===== config.mk =====
export PLATFORM = asap7
export DESIGN_NAME = button_debounce
export DESIGN_NICKNAME = d
export VERILOG_FILES = /design/src/rtl/debounce_pkg.sv /design/src/rtl/debounce_channel.sv /design/src/rtl/button_debounce.sv
export SDC_FILE = /design/constraint.sdc
export NUM_CORES = 1
export LEC_CHECK = 0
export BUFFER_PORTS_ARGS = -buffer_cell BUFx2_ASAP7_75t_R
export CELL_PAD_IN_SITES_DETAIL_PLACEMENT = 1
export CELL_PAD_IN_SITES_GLOBAL_PLACEMENT = 1
export CORE_MARGIN = 2
export CORE_UTILIZATION = 50
export CORNER = BC
export CTS_CLUSTER_DIAMETER = 40
export DETAILED_ROUTE_END_ITERATION = 6
export PLACE_DENSITY_LB_ADDON = 0.1
export SLEW_MARGIN = 15
export SYNTH_ARGS = -nofsm -noshare
export SYNTH_HDL_FRONTEND = slang
export SYNTH_SLANG_ARGS = --single-unit

===== constraint.sdc =====
# times in ps, capacitances in fF
create_clock -name CLK -period 256 [get_ports CLK]
set_input_delay 12.8 -clock CLK [delete_from_list [all_inputs] [get_ports CLK]]
set_output_delay 12.8 -clock CLK [all_outputs]
set_load 0.5 [all_outputs]

===== src/rtl/debounce_pkg.sv =====
// Shared types and sizing helpers for the push-button/switch debouncer.
package debounce_pkg;

    typedef enum logic [1:0] {
        LOW       = 2'd0,
        RISE_WAIT = 2'd1,
        HIGH      = 2'd2,
        FALL_WAIT = 2'd3
    } deb_state_t;

    // 10 ms at 100 MHz.
    localparam int DEFAULT_STABLE_CYCLES = 1000000;

    function automatic int cnt_width(input int stable);
        return $clog2(stable + 1);
    endfunction

endpackage


===== src/rtl/debounce_channel.sv =====
// One debounced channel: two-flop synchroniser, qualification FSM with
// stability counter, registered level and one-cycle rise/fall strobes.
module debounce_channel
    import debounce_pkg::*;
#(
    parameter int STABLE_CYCLES = DEFAULT_STABLE_CYCLES
) (
    input  logic clk_i,
    input  logic rst_i,
    input  logic x_raw_i,
    output logic level_o,
    output logic rise_o,
    output logic fall_o
);

    localparam int             CW      = cnt_width(STABLE_CYCLES);
    localparam logic [CW-1:0]  CNT_MAX = CW'(STABLE_CYCLES);
    localparam logic [CW-1:0]  CNT_ONE = CW'(1);

    logic          meta_q;
    logic          sync_q;
    deb_state_t    state_q, state_d;
    logic [CW-1:0] cnt_q,   cnt_d;
    logic          level_q, level_d;
    logic          rise_q,  rise_d;
    logic          fall_q,  fall_d;

    // NOTE: sequential state uses non-blocking assignments so every flop
    // samples pre-edge values; blocking here would collapse the synchroniser.
    always_ff @(posedge clk_i or posedge rst_i) begin
        if (rst_i) begin
            meta_q  <= 1'b0;
            sync_q  <= 1'b0;
            state_q <= LOW;
            cnt_q   <= '0;
            level_q <= 1'b0;
            rise_q  <= 1'b0;
            fall_q  <= 1'b0;
        end else begin
            meta_q  <= x_raw_i;
            sync_q  <= meta_q;
            state_q <= state_d;
            cnt_q   <= cnt_d;
            level_q <= level_d;
            rise_q  <= rise_d;
            fall_q  <= fall_d;
        end
    end

    // NOTE: every always_comb output gets a default before the case, so no
    // path leaves a signal unassigned and no latch is inferred.
    always_comb begin
        state_d = state_q;
        cnt_d   = cnt_q;
        level_d = level_q;
        rise_d  = 1'b0;
        fall_d  = 1'b0;
        unique case (state_q)
            LOW: begin
                if (sync_q) begin
                    state_d = RISE_WAIT;
                    cnt_d   = CNT_ONE;
                end else begin
                    cnt_d   = '0;
                end
            end
            RISE_WAIT: begin
                if (!sync_q) begin
                    state_d = LOW;
                    cnt_d   = '0;
                end else if (cnt_q == CNT_MAX) begin
                    state_d = HIGH;
                    cnt_d   = '0;
                    level_d = 1'b1;
                    rise_d  = 1'b1;
                end else begin
                    cnt_d   = cnt_q + CNT_ONE;
                end
            end
            HIGH: begin
                if (!sync_q) begin
                    state_d = FALL_WAIT;
                    cnt_d   = CNT_ONE;
                end else begin
                    cnt_d   = '0;
                end
            end
            FALL_WAIT: begin
                if (sync_q) begin
                    state_d = HIGH;
                    cnt_d   = '0;
                end else if (cnt_q == CNT_MAX) begin
                    state_d = LOW;
                    cnt_d   = '0;
                    level_d = 1'b0;
                    fall_d  = 1'b1;
                end else begin
                    cnt_d   = cnt_q + CNT_ONE;
                end
            end
            default: begin
                state_d = LOW;
                cnt_d   = '0;
                level_d = 1'b0;
            end
        endcase
    end

    assign level_o = level_q;
    assign rise_o  = rise_q;
    assign fall_o  = fall_q;

endmodule


===== src/rtl/button_debounce.sv =====
// Multi-channel input conditioner: N_CH fully independent debounce channels
// feeding the edge-to-pulse stage and run/step controls.
module button_debounce
    import debounce_pkg::*;
#(
    parameter int N_CH          = 4,
    parameter int STABLE_CYCLES = DEFAULT_STABLE_CYCLES
) (
    input  logic            CLK,
    input  logic            reset,
    input  logic [N_CH-1:0] x_raw,
    output logic [N_CH-1:0] level,
    output logic [N_CH-1:0] rise,
    output logic [N_CH-1:0] fall
);

    for (genvar g = 0; g < N_CH; g++) begin : g_ch
        debounce_channel #(
            .STABLE_CYCLES (STABLE_CYCLES)
        ) u_ch (
            .clk_i   (CLK),
            .rst_i   (reset),
            .x_raw_i (x_raw[g]),
            .level_o (level[g]),
            .rise_o  (rise[g]),
            .fall_o  (fall[g])
        );
    end

endmodule


* Word level (Yosys, flattened, before mapping) *
Cells that the tools add are included.

storage, ports and cells
  bits in registers = 108
  bits of input ports = 6
  word-level logic and storage cells = 188

cells by class
  add/subtract/negate cells = 4
  equality and inequality tests = 48
  multiplexer cells = 92
  reductions and logical operators = 16

operators by type and width
  operator                 count
  $pmux W20 S4             4
  $mux W20                 12
  $add A20 B1 Y20 const B  4
  $eq A20 B20 Y1 const B   4
  $mux W2                  24
  $mux W1                  44
  $ne A2 B1 Y1 const B     16
  $pmux W2 S4              4
  $reduce_and A5 Y1        4
  $eq A2 B2 Y1 const B     8
  $ne A2 B2 Y1 const B     8
  $reduce_and A4 Y1        4
  $ne A3 B1 Y1 const B     4
  $ne A3 B3 Y1 const B     4
  $eq A2 B1 Y1 const B     4
  $logic_not A2 Y1         4
  $pmux W1 S2              4
  $reduce_bool A2 Y1       4

* Logic depth before layout (Yosys ltp) *
Gate-level depths: netlist of the first run.

  word-level depth = 4
  gate-level depth with buffers = 8

* By module *
Synthesis of the first run repeated with hierarchy kept, for this count alone.

unflattened totals
  cells, all modules = 568
  area total of the unflattened synthesis = 86.299 um^2

modules (own cells, without submodules)
  module                               times used  cells each  area an instance (um^2)  sequential area each (um^2)
  debounce_channel (g_ch[1].u_ch ...)  3           146         21.855                   10.235
  debounce_channel (g_ch[0].u_ch)      1           130         20.733                   10.235

* Worst setup path before layout of the first run *
OpenSTA, ideal clock, no wires.

  path type = register -> register
  start point = register g_ch[3].u_ch.cnt_q[0]
  end point = register g_ch[3].u_ch.cnt_q[17]
  setup time = 14.6 ps
  arrival time = 224.5 ps
  data required time = 241.4 ps
  path slack = 16.8 ps
  stages on the path, launching flop included = 7
  cell sequence = DFFASRHQNx1 -> OR5x1 -> OR4x1 -> BUFx2 -> OR4x1 -> XOR2x2 -> AND2x2

between the ends
  cells in the longest elaborated chain, start to end = 4

RTL lines
  what                                                      RTL line                                        source
  start, declared                                           debounce_channel.sv:23                          logic [CW-1:0] cnt_q, cnt_d;
  start signal, assigned                                    debounce_channel.sv:43                          cnt_q <= cnt_d;
  $add A20 B1 Y20 / $eq A20 B20 Y1 (equally long branches)  n/a
  $mux W20 *                                                debounce_channel.sv:71, debounce_channel.sv:92
  $mux W20 (on tied branches)                               debounce_channel.sv:89, debounce_channel.sv:68
  $pmux W20 S4 *                                            debounce_channel.sv:58                          unique case (state_q)
  net g_ch[3].u_ch.cnt_d[17]                                debounce_channel.sv:23

Mark *: on every way through the listed nets, which the timed path passes. The rest lies on a longest branch.
A chain may end at the register's enable or synchronous reset.

* Worst setup path in the final report of the first run *
  start point = register g_ch[0].u_ch.cnt_q[1]
  end point = register g_ch[0].u_ch.cnt_q[13]

between the ends
  cells in the longest elaborated chain, start to end = 4

RTL lines
  what                                                      RTL line
  start, declared                                           debounce_channel.sv:23
  start signal, assigned                                    debounce_channel.sv:43
  $add A20 B1 Y20 / $eq A20 B20 Y1 (equally long branches)  n/a
  $mux W20 *                                                debounce_channel.sv:71, debounce_channel.sv:92
  $mux W20 (on tied branches)                               debounce_channel.sv:89, debounce_channel.sv:68
  $pmux W20 S4 *                                            debounce_channel.sv:58
  net g_ch[0].u_ch.cnt_d[13]                                debounce_channel.sv:23

Marks and branches as above.

==> results of run 1 <==
[worst min path at each step]
| stage | slack, ps | endpoint | startpoint | cells after the start |
|---|---|---|---|---|
| global route | 5 | g_ch[3].u_ch.meta_q | x_raw[3] | 5 |
| floorplan | 3 | g_ch[0].u_ch.meta_q | x_raw[0] | 0 |
| detailed placement | 14 | g_ch[2].u_ch.meta_q | x_raw[2] | 1 |
| CTS | 4 | g_ch[0].u_ch.meta_q | x_raw[0] | 5 |
| finish | 6 | g_ch[0].u_ch.meta_q | x_raw[0] | 5 |
| global placement | 14 | g_ch[1].u_ch.meta_q | x_raw[1] | 1 |
[synth_stat cells (all sizes together), types with 2 or more instances]
cell type	instances
INV	46
DFFASRHQN	108
XOR2	14
AOI211	2
OR4	23
OAI21	16
AND4	12
NAND2	54
AO21	3
OA21	9
OR3	26
OR2	18
XNOR2	5
AND3	72
AND5	5
BUF	25
NOR2	10
NOR3	4
OA211	2
OR5	13
AND2	16
[where the power goes]
part / internal [mW] / switching (mW) / total (mW)
Sequential: 0.371 / 0.00653 / 0.377
Combinational: 0.0238 / 0.0486 / 0.0725
Clock: 0.120 / 0.213 / 0.333
[worst min-delay path: stages]
cell   delay [ps]
BUFx2          11
BUFx2          12
BUFx2          12
BUFx2          12
BUFx2          12
[routing by layer]
layer / global-route usage [%] / vias to the layer above / share of wire (%)
M7: 0 / - / 0
M6: 0 / 0 / 0
M5: 1.16 / 0 / 1.4
M4: 2.00 / 15 / 5.1
M3: 12.6 / 163 / 54
M2: 13.1 / 2773 / 40
M1: - / 1838 / -
[what timing repair did]
action,CTS,global route
setup buffers,0,0
setup endpoints to repair,0,0
hold endpoints to repair,41,0
hold buffers,18,0
[cells in the final DEF, fill, tap and decap left out, drive strengths merged, types with 2 or more instances in the layout]
cell / instances
OA21: 9
AO21: 3
OR4: 23
NOR2: 10
AND4: 12
NAND2: 54
OR2: 18
AND5: 5
AND2: 16
OA211: 2
XNOR2: 5
TIEHI: 108
OAI21: 16
NOR3: 4
XOR2: 14
OR5: 13
AOI211: 2
INV: 51
AND3: 72
OR3: 26
DFFASRHQN: 108
BUF: 62
[registers in the layout (all words and copies together), names as in the netlist]
| name | cells |
|---|---|
| g_ch.u_ch.meta_q | 4 |
| g_ch.u_ch.rise_o | 4 |
| g_ch.u_ch.cnt_q | 80 |
| g_ch.u_ch.fall_o | 4 |
| g_ch.u_ch.sync_q | 4 |
| g_ch.u_ch.state_q | 8 |
| g_ch.u_ch.level_o | 4 |
[cell type report]
type	count	area, um^2	share of cell area, %
Tap cell	88	2.57	2.96
Inverter	46	2.03	2.34
Tie cell	108	4.72	5.46
Multi-Input combinational cell	307	30.6	35.4
Clock buffer	11	1.17	1.35
Clock inverter	5	0.437	0.505
Sequential cell	108	40.9	47.3
Timing Repair Buffer	51	4.07	4.70
[per-stage QoR]
stage               util (%)  cells
floorplan                  -    594
global route            59.7    724
detailed placement      57.7    690
finish                  59.7    724
CTS                     59.7    724
global placement        57.7    690
[cell families (layout without fill, tap and decap cells)]
kind of cell / count (synthesis) / count (layout) / share of synthesized area [%]
other: 1 / 108 / 0.0579
flip-flops: 108 / 108 / 54.2
XOR/XNOR: 19 / 19 / 4.03
buffers and inverters: 71 / 113 / 5.28
AO/OA/AOI/OAI: 34 / 34 / 5.13
AND/OR/NAND/NOR: 254 / 254 / 31.3
==> run_results.csv, run 1 <==
group,metric,value,unit
sta,finalSetupTns,0,ps
placed_design,portBuffers,17,
sta,period_share,93.0,%
placed_design,place_area,83.6,um^2
power_and_ir_drop,p_leak,37.0,nW
sta,setup_viol,0,
global_route,grt_pass1_wl,2110,um
worst_setup_path,startpoint,"g_ch[0].u_ch.cnt_q[1]",
sta,max-slew-margin-rel,58.1,%
worst_setup_path,critPathTopFamily,"simple AND/OR/NAND/NOR gates",
power_and_ir_drop,powerDensity,9050,nW/um^2
die,die-area,266,um^2
placed_design,gp_congestion,0.512,
cts,clockRootBuffer,"BUFx4",
die,std_cell_rows,44,
power_and_ir_drop,max-vdd-ir-drop,3.93,mV
worst_setup_path,max_stage_delay,57,ps
layout,fillerInstances,1037,
global_route,grt_pass1_vias,4631,
layout,stdcell_area,86.5,um^2
worst_setup_path,crit_cells,5,
sta,hold_slack,5.78,ps
sta,tightest_slew,134,ps
routing,m4RoutedLength,65,um
cts,numCtsBuffers,9,
worst_setup_path,crit_fanout,9,
worst_setup_path,start_kind,"flip-flop",
worst_setup_path,crit_slowest_cell,"DFFASRHQNx1",
synth,synthCells,487,
cts,clock_latency,52,ps
worst_setup_path,worstReg2RegStart,"g_ch[0].u_ch.cnt_q[1]",
synth,synth-main-ff-cell,"DFFASRHQNx1",
placed_design,place_ws,23.3,ps
layout,num_antenna_cells,0,
synth,synth_top_area_share,54.2,%
synth,ys_types,29,
synth,ys_top_cells_by_area,"DFFASRHQNx1, AND3x1, NAND2x1",
die,io_pins,18,
cts,clk_pin_slew,25,ps
die,fp.coreArea,145,um^2
synth,syn_avg_cell_area,0.155,um^2
routing,drt_pass1_iterations,4,
routing,drc_errors,0,
power_and_ir_drop,total_power,783,uW
routing,wl,1260,um
die,start_util,52.1,%
worst_setup_path,r2r_end,"g_ch[0].u_ch.cnt_q[13]",
routing,routed-via-count,4789,
worst_setup_path,reg2reg_depth,5,
cts,cts_sinks,108,
sta,max_freq,4200,MHz
routing,dr_wl_m3,677,um
placed_design,hpwl,918,um
sta,finClkSkew,5.09,ps
cts,ctsResizeCount,0,
cts,h-tree-depth,3,
die,fp.dieW,16.3,um
worst_setup_path,arrival,276,ps
cts,clockBufferDepth,2,
layout,drive_gt1_share,20.9,%
sta,period_minus_slack,238,ps
synth,netlist_area,75.6,um^2
sta,setup_slack,18.0,ps
routing,drt_iter0_drc,111,
synth,async_flop_share,100,%
synth,yosysSeqAreaShare,54.2,%
sta,hold_violations,0,
worst_setup_path,crit_buf_inv,0,
sta,drv_slew,0,
global_route,grt_max_degree,41,
global_route,overflow,0,
worst_setup_path,crit_chain,"OR5x1 > OR4x1 > OR3x1 > XOR2x2 > AND2x2",
synth,synth_warnings,1,
worst_setup_path,cp_data_required_time,294,ps
die,die_h,16.3,um
synth,ys_ff_latch,108,
layout,syn_to_final_growth,14.5,%
layout,fin_nets,637,
worst_setup_path,regToRegSetupSlack,18,ps
worst_setup_path,crit_end,"g_ch[0].u_ch.cnt_q[13]",
cts,cts_tree,"done",
worst_setup_path,end_kind,"flip-flop",
run,maxCapViolCount,0,
hold_path,hold_class,"input port to flip-flop",
sta,rsz0062_at_grt,"no",
routing,vias_per_cell,6.61,
routing,ant_nets,0,
worst_setup_path,criticalPathCategory,"flip-flop to flip-flop",
synth,synth_largest_area_cell,"DFFASRHQNx1",
routing,m2_length,503,um
outcome,status,"finished, final reports clean",
global_route,grt_usage,5.95,%
routing,wl_per_cell,1.75,um
(Power assumes the default switching activity.)
==> inputs of run 2 (changes only) <==
--- a/config.mk
+++ b/config.mk
@@ -14,6 +14,7 @@
 export CTS_CLUSTER_DIAMETER = 40
 export DETAILED_ROUTE_END_ITERATION = 6
 export PLACE_DENSITY_LB_ADDON = 0.1
+export SETUP_SLACK_MARGIN = 30.0
 export SLEW_MARGIN = 15
 export SYNTH_ARGS = -nofsm -noshare
 export SYNTH_HDL_FRONTEND = slang
==> run_results.csv, run 2 (synthesis results as in run 1) <==
group,metric,value,unit
outcome,status,"finished, final reports clean",
layout,largest_reg_flops,80,
worst_setup_path,crit_chain,"OR5x1 > OR3x2 > OR4x1 > OAI21x1 > AND3x1",
worst_setup_path,crit_buf_inv,0,
power_and_ir_drop,p_leak,39.5,nW
global_route,grt_max_degree,43,
sta,finalSetupTns,0,ps
layout,fin_nets,650,
layout,drive_gt1_share,22.9,%
cts,numCtsBuffers,9,
layout,fillerInstances,1036,
sta,period_share,87.2,%
cts,h-tree-depth,3,
die,fp.dieW,16.3,um
die,fp.coreArea,145,um^2
sta,hold_slack,0.479,ps
die,start_util,52.1,%
routing,ant_nets,0,
global_route,grt_usage,6.08,%
cts,cts_tree,"done",
sta,max-slew-margin-rel,62.4,%
routing,routed-via-count,4906,
power_and_ir_drop,powerDensity,9080,nW/um^2
sta,hold_violations,0,
routing,wl,1310,um
sta,period_minus_slack,223,ps
sta,drv_slew,0,
routing,m2_length,531,um
power_and_ir_drop,p_switching,250,uW
sta,finClkSkew,3.89,ps
routing,drt_pass1_iterations,3,
die,die-area,266,um^2
layout,final_cell_mix,"DFFASRHQNx1, TIEHIx1, AND3x1",
layout,reg_top3,"g_ch.u_ch.cnt_q (80), g_ch.u_ch.state_q (8)",
worst_setup_path,crit_slowest_cell,"DFFASRHQNx1",
layout,syn_to_final_growth,16.3,%
placed_design,place_ws,21.1,ps
die,die_h,16.3,um
layout,final_util,60.6,%
placed_design,gp_congestion,0.515,
worst_setup_path,cp_data_required_time,291,ps
worst_setup_path,end_kind,"flip-flop",
sta,rsz0062_at_grt,"yes",
sta,setup_slack,32.7,ps
hold_path,hold_class,"input port to asynchronous set/reset pin",
power_and_ir_drop,power.share.switching,31.3,%
layout,top_register,"g_ch.u_ch.cnt_q",
cts,clk_pin_slew,22,ps
layout,num_antenna_cells,0,
cts,clockBufferDepth,2,
cts,clockRootBuffer,"BUFx4",
power_and_ir_drop,p_seq_share,47.3,%
worst_setup_path,criticalPathCategory,"flip-flop to flip-flop",
power_and_ir_drop,internal_power,548,uW
layout,multiInputGateArea,30.8,um^2
worst_setup_path,start_kind,"flip-flop",
cts,clock_latency,50,ps
routing,dr_wl_m3,676,um
layout,ff_latch_area,40.9,um^2
sta,tightest_slew,120,ps
power_and_ir_drop,p_clk_share,43.5,%
worst_setup_path,arrival,259,ps
routing,drt_iter0_drc,145,
placed_design,portBuffers,17,
routing,vias_per_cell,6.67,
global_route,overflow,0,
die,std_cell_rows,44,
sta,max_freq,4480,MHz
cts,cts_sinks,108,
power_and_ir_drop,max-vdd-ir-drop,2.72,mV
routing,wl_per_cell,1.78,um
power_and_ir_drop,comb_power_share,9.3,%
die,io_pins,18,
placed_design,hpwl,907,um
worst_setup_path,max_stage_delay,52,ps
routing,drc_errors,0,
worst_setup_path,critPathTopFamily,"simple AND/OR/NAND/NOR gates",
run,maxCapViolCount,0,
global_route,grt_pass1_vias,4648,
global_route,grt_pass1_wl,2170,um
sta,setup_viol,0,
worst_setup_path,crit_fanout,9,
routing,m4RoutedLength,73,um
## run 2: cell types whose count changed in the layout (fill, tap and decap cells not counted), sizes merged
cell,delta
BUF,+15
INV,-4
## run 2: final timing paths
path | endpoint | start | cells past startpoint | slack, ps
max in group asynchronous | g_ch[2].u_ch.meta_q | reset | 4 | 181
hold / removal | g_ch[1].u_ch.state_q[1] | reset | 3 | 0.5
setup / recovery | g_ch[1].u_ch.cnt_q[19] | g_ch[1].u_ch.cnt_q[2] | 5 | 33
min in group CLK | g_ch[0].u_ch.meta_q | x_raw[0] | 5 | 7
setup reg to reg | g_ch[1].u_ch.cnt_q[19] | g_ch[1].u_ch.cnt_q[2] | 5 | 33
hold reg to reg | g_ch[1].u_ch.sync_q | g_ch[1].u_ch.meta_q | 1 | 31
## run 2: per-stage QoR
stage               cells  cell area [um^2]  total power, mW
detailed placement    687              83.4            0.454
floorplan             594              80.3            0.444
finish                735              87.9            0.798
global route          735              87.9            0.828
CTS                   722              86.6            0.802
global placement      687              83.4            0.453
## run 2: final cells by class
class                           count  area share [%]
Sequential cell                   108            46.6
Multi-Input combinational cell    307            35.0
Timing Repair Buffer               64            5.94
Tie cell                          108            5.37
Tap cell                           88            2.92
Inverter                           46            2.31
Clock buffer                       13            1.79
Clock inverter                      1          0.0829
## run 2: per-layer routing
layer	share of wire (%)	vias up	global-route usage, %
M7	0	-	0
M6	0	0	0
M5	2.1	0	1.77
M4	5.6	20	1.23
M3	52	184	12.7
M2	41	2841	13.8
M1	-	1861	-
## run 2: power by group through the flow
stage | Clock (mW) | Sequential (mW) | Combinational [mW]
final | 0.347 | 0.377 | 0.0740
after global routing | 0.372 | 0.378 | 0.0788
after CTS | 0.355 | 0.378 | 0.0699
after detailed placement | 0 | 0.390 | 0.0632
after global placement | 0 | 0.390 | 0.0626
after floorplan | 0 | 0.391 | 0.0521
## run 2: worst register-to-register path, delay by kind of cell (launching register included)
family | cells | stage delay [ps]
simple gates | 4 | 146
flops | 1 | 52
compound gates | 1 | 12
## run 2: what timing repair did
action,4_1_cts,5_1_grt
hold endpoints to repair,39,0
pin swaps,4,0
gates resized for setup,3,1
setup buffers,4,13
endpoints found under the setup margin,8,17
hold buffers,17,0
==> inputs of run 3 (changes only) <==
--- a/config.mk
+++ b/config.mk
@@ -5,6 +5,7 @@
 export SDC_FILE = /design/constraint.sdc
 export NUM_CORES = 1
 export LEC_CHECK = 0
+export ABC_AREA = 1
 export BUFFER_PORTS_ARGS = -buffer_cell BUFx2_ASAP7_75t_R
 export CELL_PAD_IN_SITES_DETAIL_PLACEMENT = 1
 export CELL_PAD_IN_SITES_GLOBAL_PLACEMENT = 1
==> run_results.csv, run 3 <==
group,metric,value,unit
outcome,status,"finished, final reports clean",
synth,synth_comb_area_leader,"simple AND/OR/NAND/NOR gates",
worst_setup_path,end_kind,"flip-flop",
die,std_cell_rows,50,
synth,yosys.area_share.simple,41.0,%
cts,clock_latency,52,ps
run,maxCapViolCount,0,
sta,max_freq,4840,MHz
layout,multiInputGateArea,48.1,um^2
placed_design,dp_cells,889,
synth,synthCells,681,
worst_setup_path,regToRegSetupSlack,50,ps
layout,ff_latch_area,40.9,um^2
worst_setup_path,arrival,244,ps
global_route,grt_usage,6.12,%
routing,drt_iter0_drc,119,
routing,ant_nets,0,
power_and_ir_drop,p_leak,47.1,nW
placed_design,gp_congestion,0.557,
cts,clockBufferDepth,2,
worst_setup_path,crit_top_cell,"NAND2x1",
worst_setup_path,max_stage_delay,64,ps
layout,fillerInstances,1346,
worst_setup_path,startpoint,"g_ch[3].u_ch.cnt_q[4]",
sta,setup_slack,49.5,ps
layout,drive_gt1_share,20.4,%
die,die_h,17.8,um
sta,setup_viol,0,
die,die-area,318,um^2
routing,wl_per_cell,1.68,um
die,fp.coreArea,186,um^2
placed_design,place_ws,52.1,ps
layout,fin_cells,923,
synth,yosysSeqAreaShare,42.8,%
placed_design,hpwl,1170,um
sta,hold_violations,0,
die,fp.dieW,17.8,um
synth,synth_most_common_cell,"NOR2x1",
sta,period_minus_slack,206,ps
sta,rsz0062_at_grt,"no",
global_route,grt_pass1_vias,5665,
power_and_ir_drop,max-vdd-ir-drop,3.93,mV
global_route,grt_pass1_wl,2650,um
worst_setup_path,crit_cells,8,
cts,ctsResizeCount,0,
worst_setup_path,critPathTopFamily,"simple AND/OR/NAND/NOR gates",
worst_setup_path,crit_fanout,5,
synth,synth_largest_area_cell,"DFFASRHQNx1",
worst_setup_path,worstReg2RegStart,"g_ch[3].u_ch.cnt_q[4]",
global_route,grt_max_degree,39,
worst_setup_path,start_kind,"flip-flop",
synth,synth_compound_area_share,5.86,%
worst_setup_path,r2r_end,"g_ch[3].u_ch.cnt_q[19]",
sta,max-slew-margin-rel,57.1,%
routing,routed-via-count,5654,
cts,numCtsBuffers,9,
synth,synth_commonest_cells,"NOR2x1, NAND2x1, DFFASRHQNx1",
cts,cts_tree,"done",
synth,async_flop_share,100,%
synth,synthAdderAreaFrac,0,%
synth,syn_avg_cell_area,0.140,um^2
worst_setup_path,crit_buf_inv,1,
synth,ys_top_cells_by_area,"DFFASRHQNx1, NOR2x1, NAND2x1",
sta,finClkSkew,4.80,ps
sta,period_share,80.7,%
cts,clockRootBuffer,"BUFx4",
worst_setup_path,criticalPathCategory,"flip-flop to flip-flop",
worst_setup_path,crit_chain,"NOR2x2 > NAND2x1 > NOR2x1 > NAND2x1 > INVx2 > NAND2x1 > XNOR2x2 > NOR2x1",
power_and_ir_drop,powerDensity,10900,nW/um^2
sta,drv_slew,0,
synth,ys_ff_latch,108,
routing,drt_pass1_iterations,2,
layout,final_cell_mix,"NOR2x1, NAND2x1, DFFASRHQNx1, TIEHIx1, INVx1",
sta,finalSetupTns,0,ps
worst_setup_path,reg2reg_depth,8,
synth,synth-xor-area-share,3.52,%
layout,syn_to_final_growth,11.1,%
global_route,overflow,0,
cts,h-tree-depth,3,
cts,cts_hold_buf,18,
hold_path,hold_class,"input port to flip-flop",
synth,synth_warnings,1,
cts,cts_setup_buffers,0,
worst_setup_path,cp_data_required_time,294,ps
routing,drc_errors,0,
die,start_util,51.4,%
synth,ys_types,32,
layout,top_register,"g_ch.u_ch.cnt_q",
synth,synth_top_area_share,42.8,%
worst_setup_path,crit_slowest_cell,"DFFASRHQNx1",
synth,netlist_area,95.6,um^2
layout,num_antenna_cells,0,
routing,vias_per_cell,6.13,
layout,largest_reg_flops,80,
layout,reg_top3,"g_ch.u_ch.cnt_q (80), g_ch.u_ch.state_q (8)",
placed_design,portBuffers,17,
layout,fin_nets,824,
sta,tightest_slew,137,ps
synth,synth-main-ff-cell,"DFFASRHQNx1",
layout,final_common_cell,"NOR2x1",
worst_setup_path,crit_end,"g_ch[3].u_ch.cnt_q[19]",
routing,wl,1550,um
power_and_ir_drop,total_power,1.16,mW
cts,cts_sinks,108,
cts,clk_pin_slew,25,ps
die,io_pins,18,
==> run 3: cell count changes in the layout (fill, tap and decap cells not counted), moves of 13 or more <==
| cell | change |
|---|---|
| AND3x1 | -46 |
| AND3x4 | +18 |
| BUFx3 | -23 |
| INVx1 | +38 |
| NAND2x1 | +62 |
| NAND3x1 | +17 |
| NOR2x1 | +117 |
| OR3x1 | -24 |
| OR4x1 | -13 |
==> run 3: metal layers <==
metal / vias up / routed length (um) / GRT usage (%)
M1: 2242 / - / -
M3: 151 / 828 / 13.3
M4: 12 / 66 / 1.48
M6: 0 / 0 / 0
M7: - / 0 / 0
M2: 3249 / 643 / 13.7
M5: 0 / 16 / 1.10
==> run 3: final cells by class <==
cell class | count | share of cell area, %
Multi-Input combinational cell | 453 | 45.3
Sequential cell | 108 | 38.6
Tie cell | 108 | 4.45
Inverter | 96 | 4.17
Timing Repair Buffer | 42 | 3.09
Tap cell | 100 | 2.75
Clock buffer | 10 | 0.934
Clock inverter | 6 | 0.728
==> run 3: logic make-up after synthesis <==
logic type	count (synthesis)
compound gates	50
xor+xnor	21
buf+inv	119
flops	108
other cells	1
simple gates	382
==> run 3: worst min-delay path by stage <==
stage	slack, ps	cells after the start	end	startpoint
after global placement	14	1	g_ch[0].u_ch.meta_q	x_raw[0]
after floorplan	3	0	g_ch[0].u_ch.meta_q	x_raw[0]
after CTS	3	5	g_ch[1].u_ch.meta_q	x_raw[1]
after detailed placement	14	1	g_ch[0].u_ch.meta_q	x_raw[0]
after global routing	3	5	g_ch[1].u_ch.meta_q	x_raw[1]
final	4	5	g_ch[1].u_ch.meta_q	x_raw[1]
==> run 3: through the flow <==
stage	hold slack (ps)	cell area (um^2)	util, %
final	4.49	106	57.1
after global routing	2.87	106	57.1
after CTS	3.49	106	57.1
after detailed placement	14.0	103	55.5
after global placement	14.0	103	55.5
after floorplan	2.83	100	-
==> run 3: report_power, final <==
part           switching, mW  leakage (nW)  internal [mW]  total [mW]
clock network          0.230          1.16          0.108       0.338
logic                  0.233          34.9          0.110       0.343
registers             0.0477          11.1          0.433       0.481
total                  0.511          47.1          0.651        1.16
==> run 3: worst register-to-register path: stages, from the launching register on <==
cell and delay [ps]:
DFFASRHQNx1 64, NOR2x2 20, NAND2x1 16, NOR2x1 14, NAND2x1 22, INVx2 10, NAND2x1 12, XNOR2x2 27
NOR2x1 7
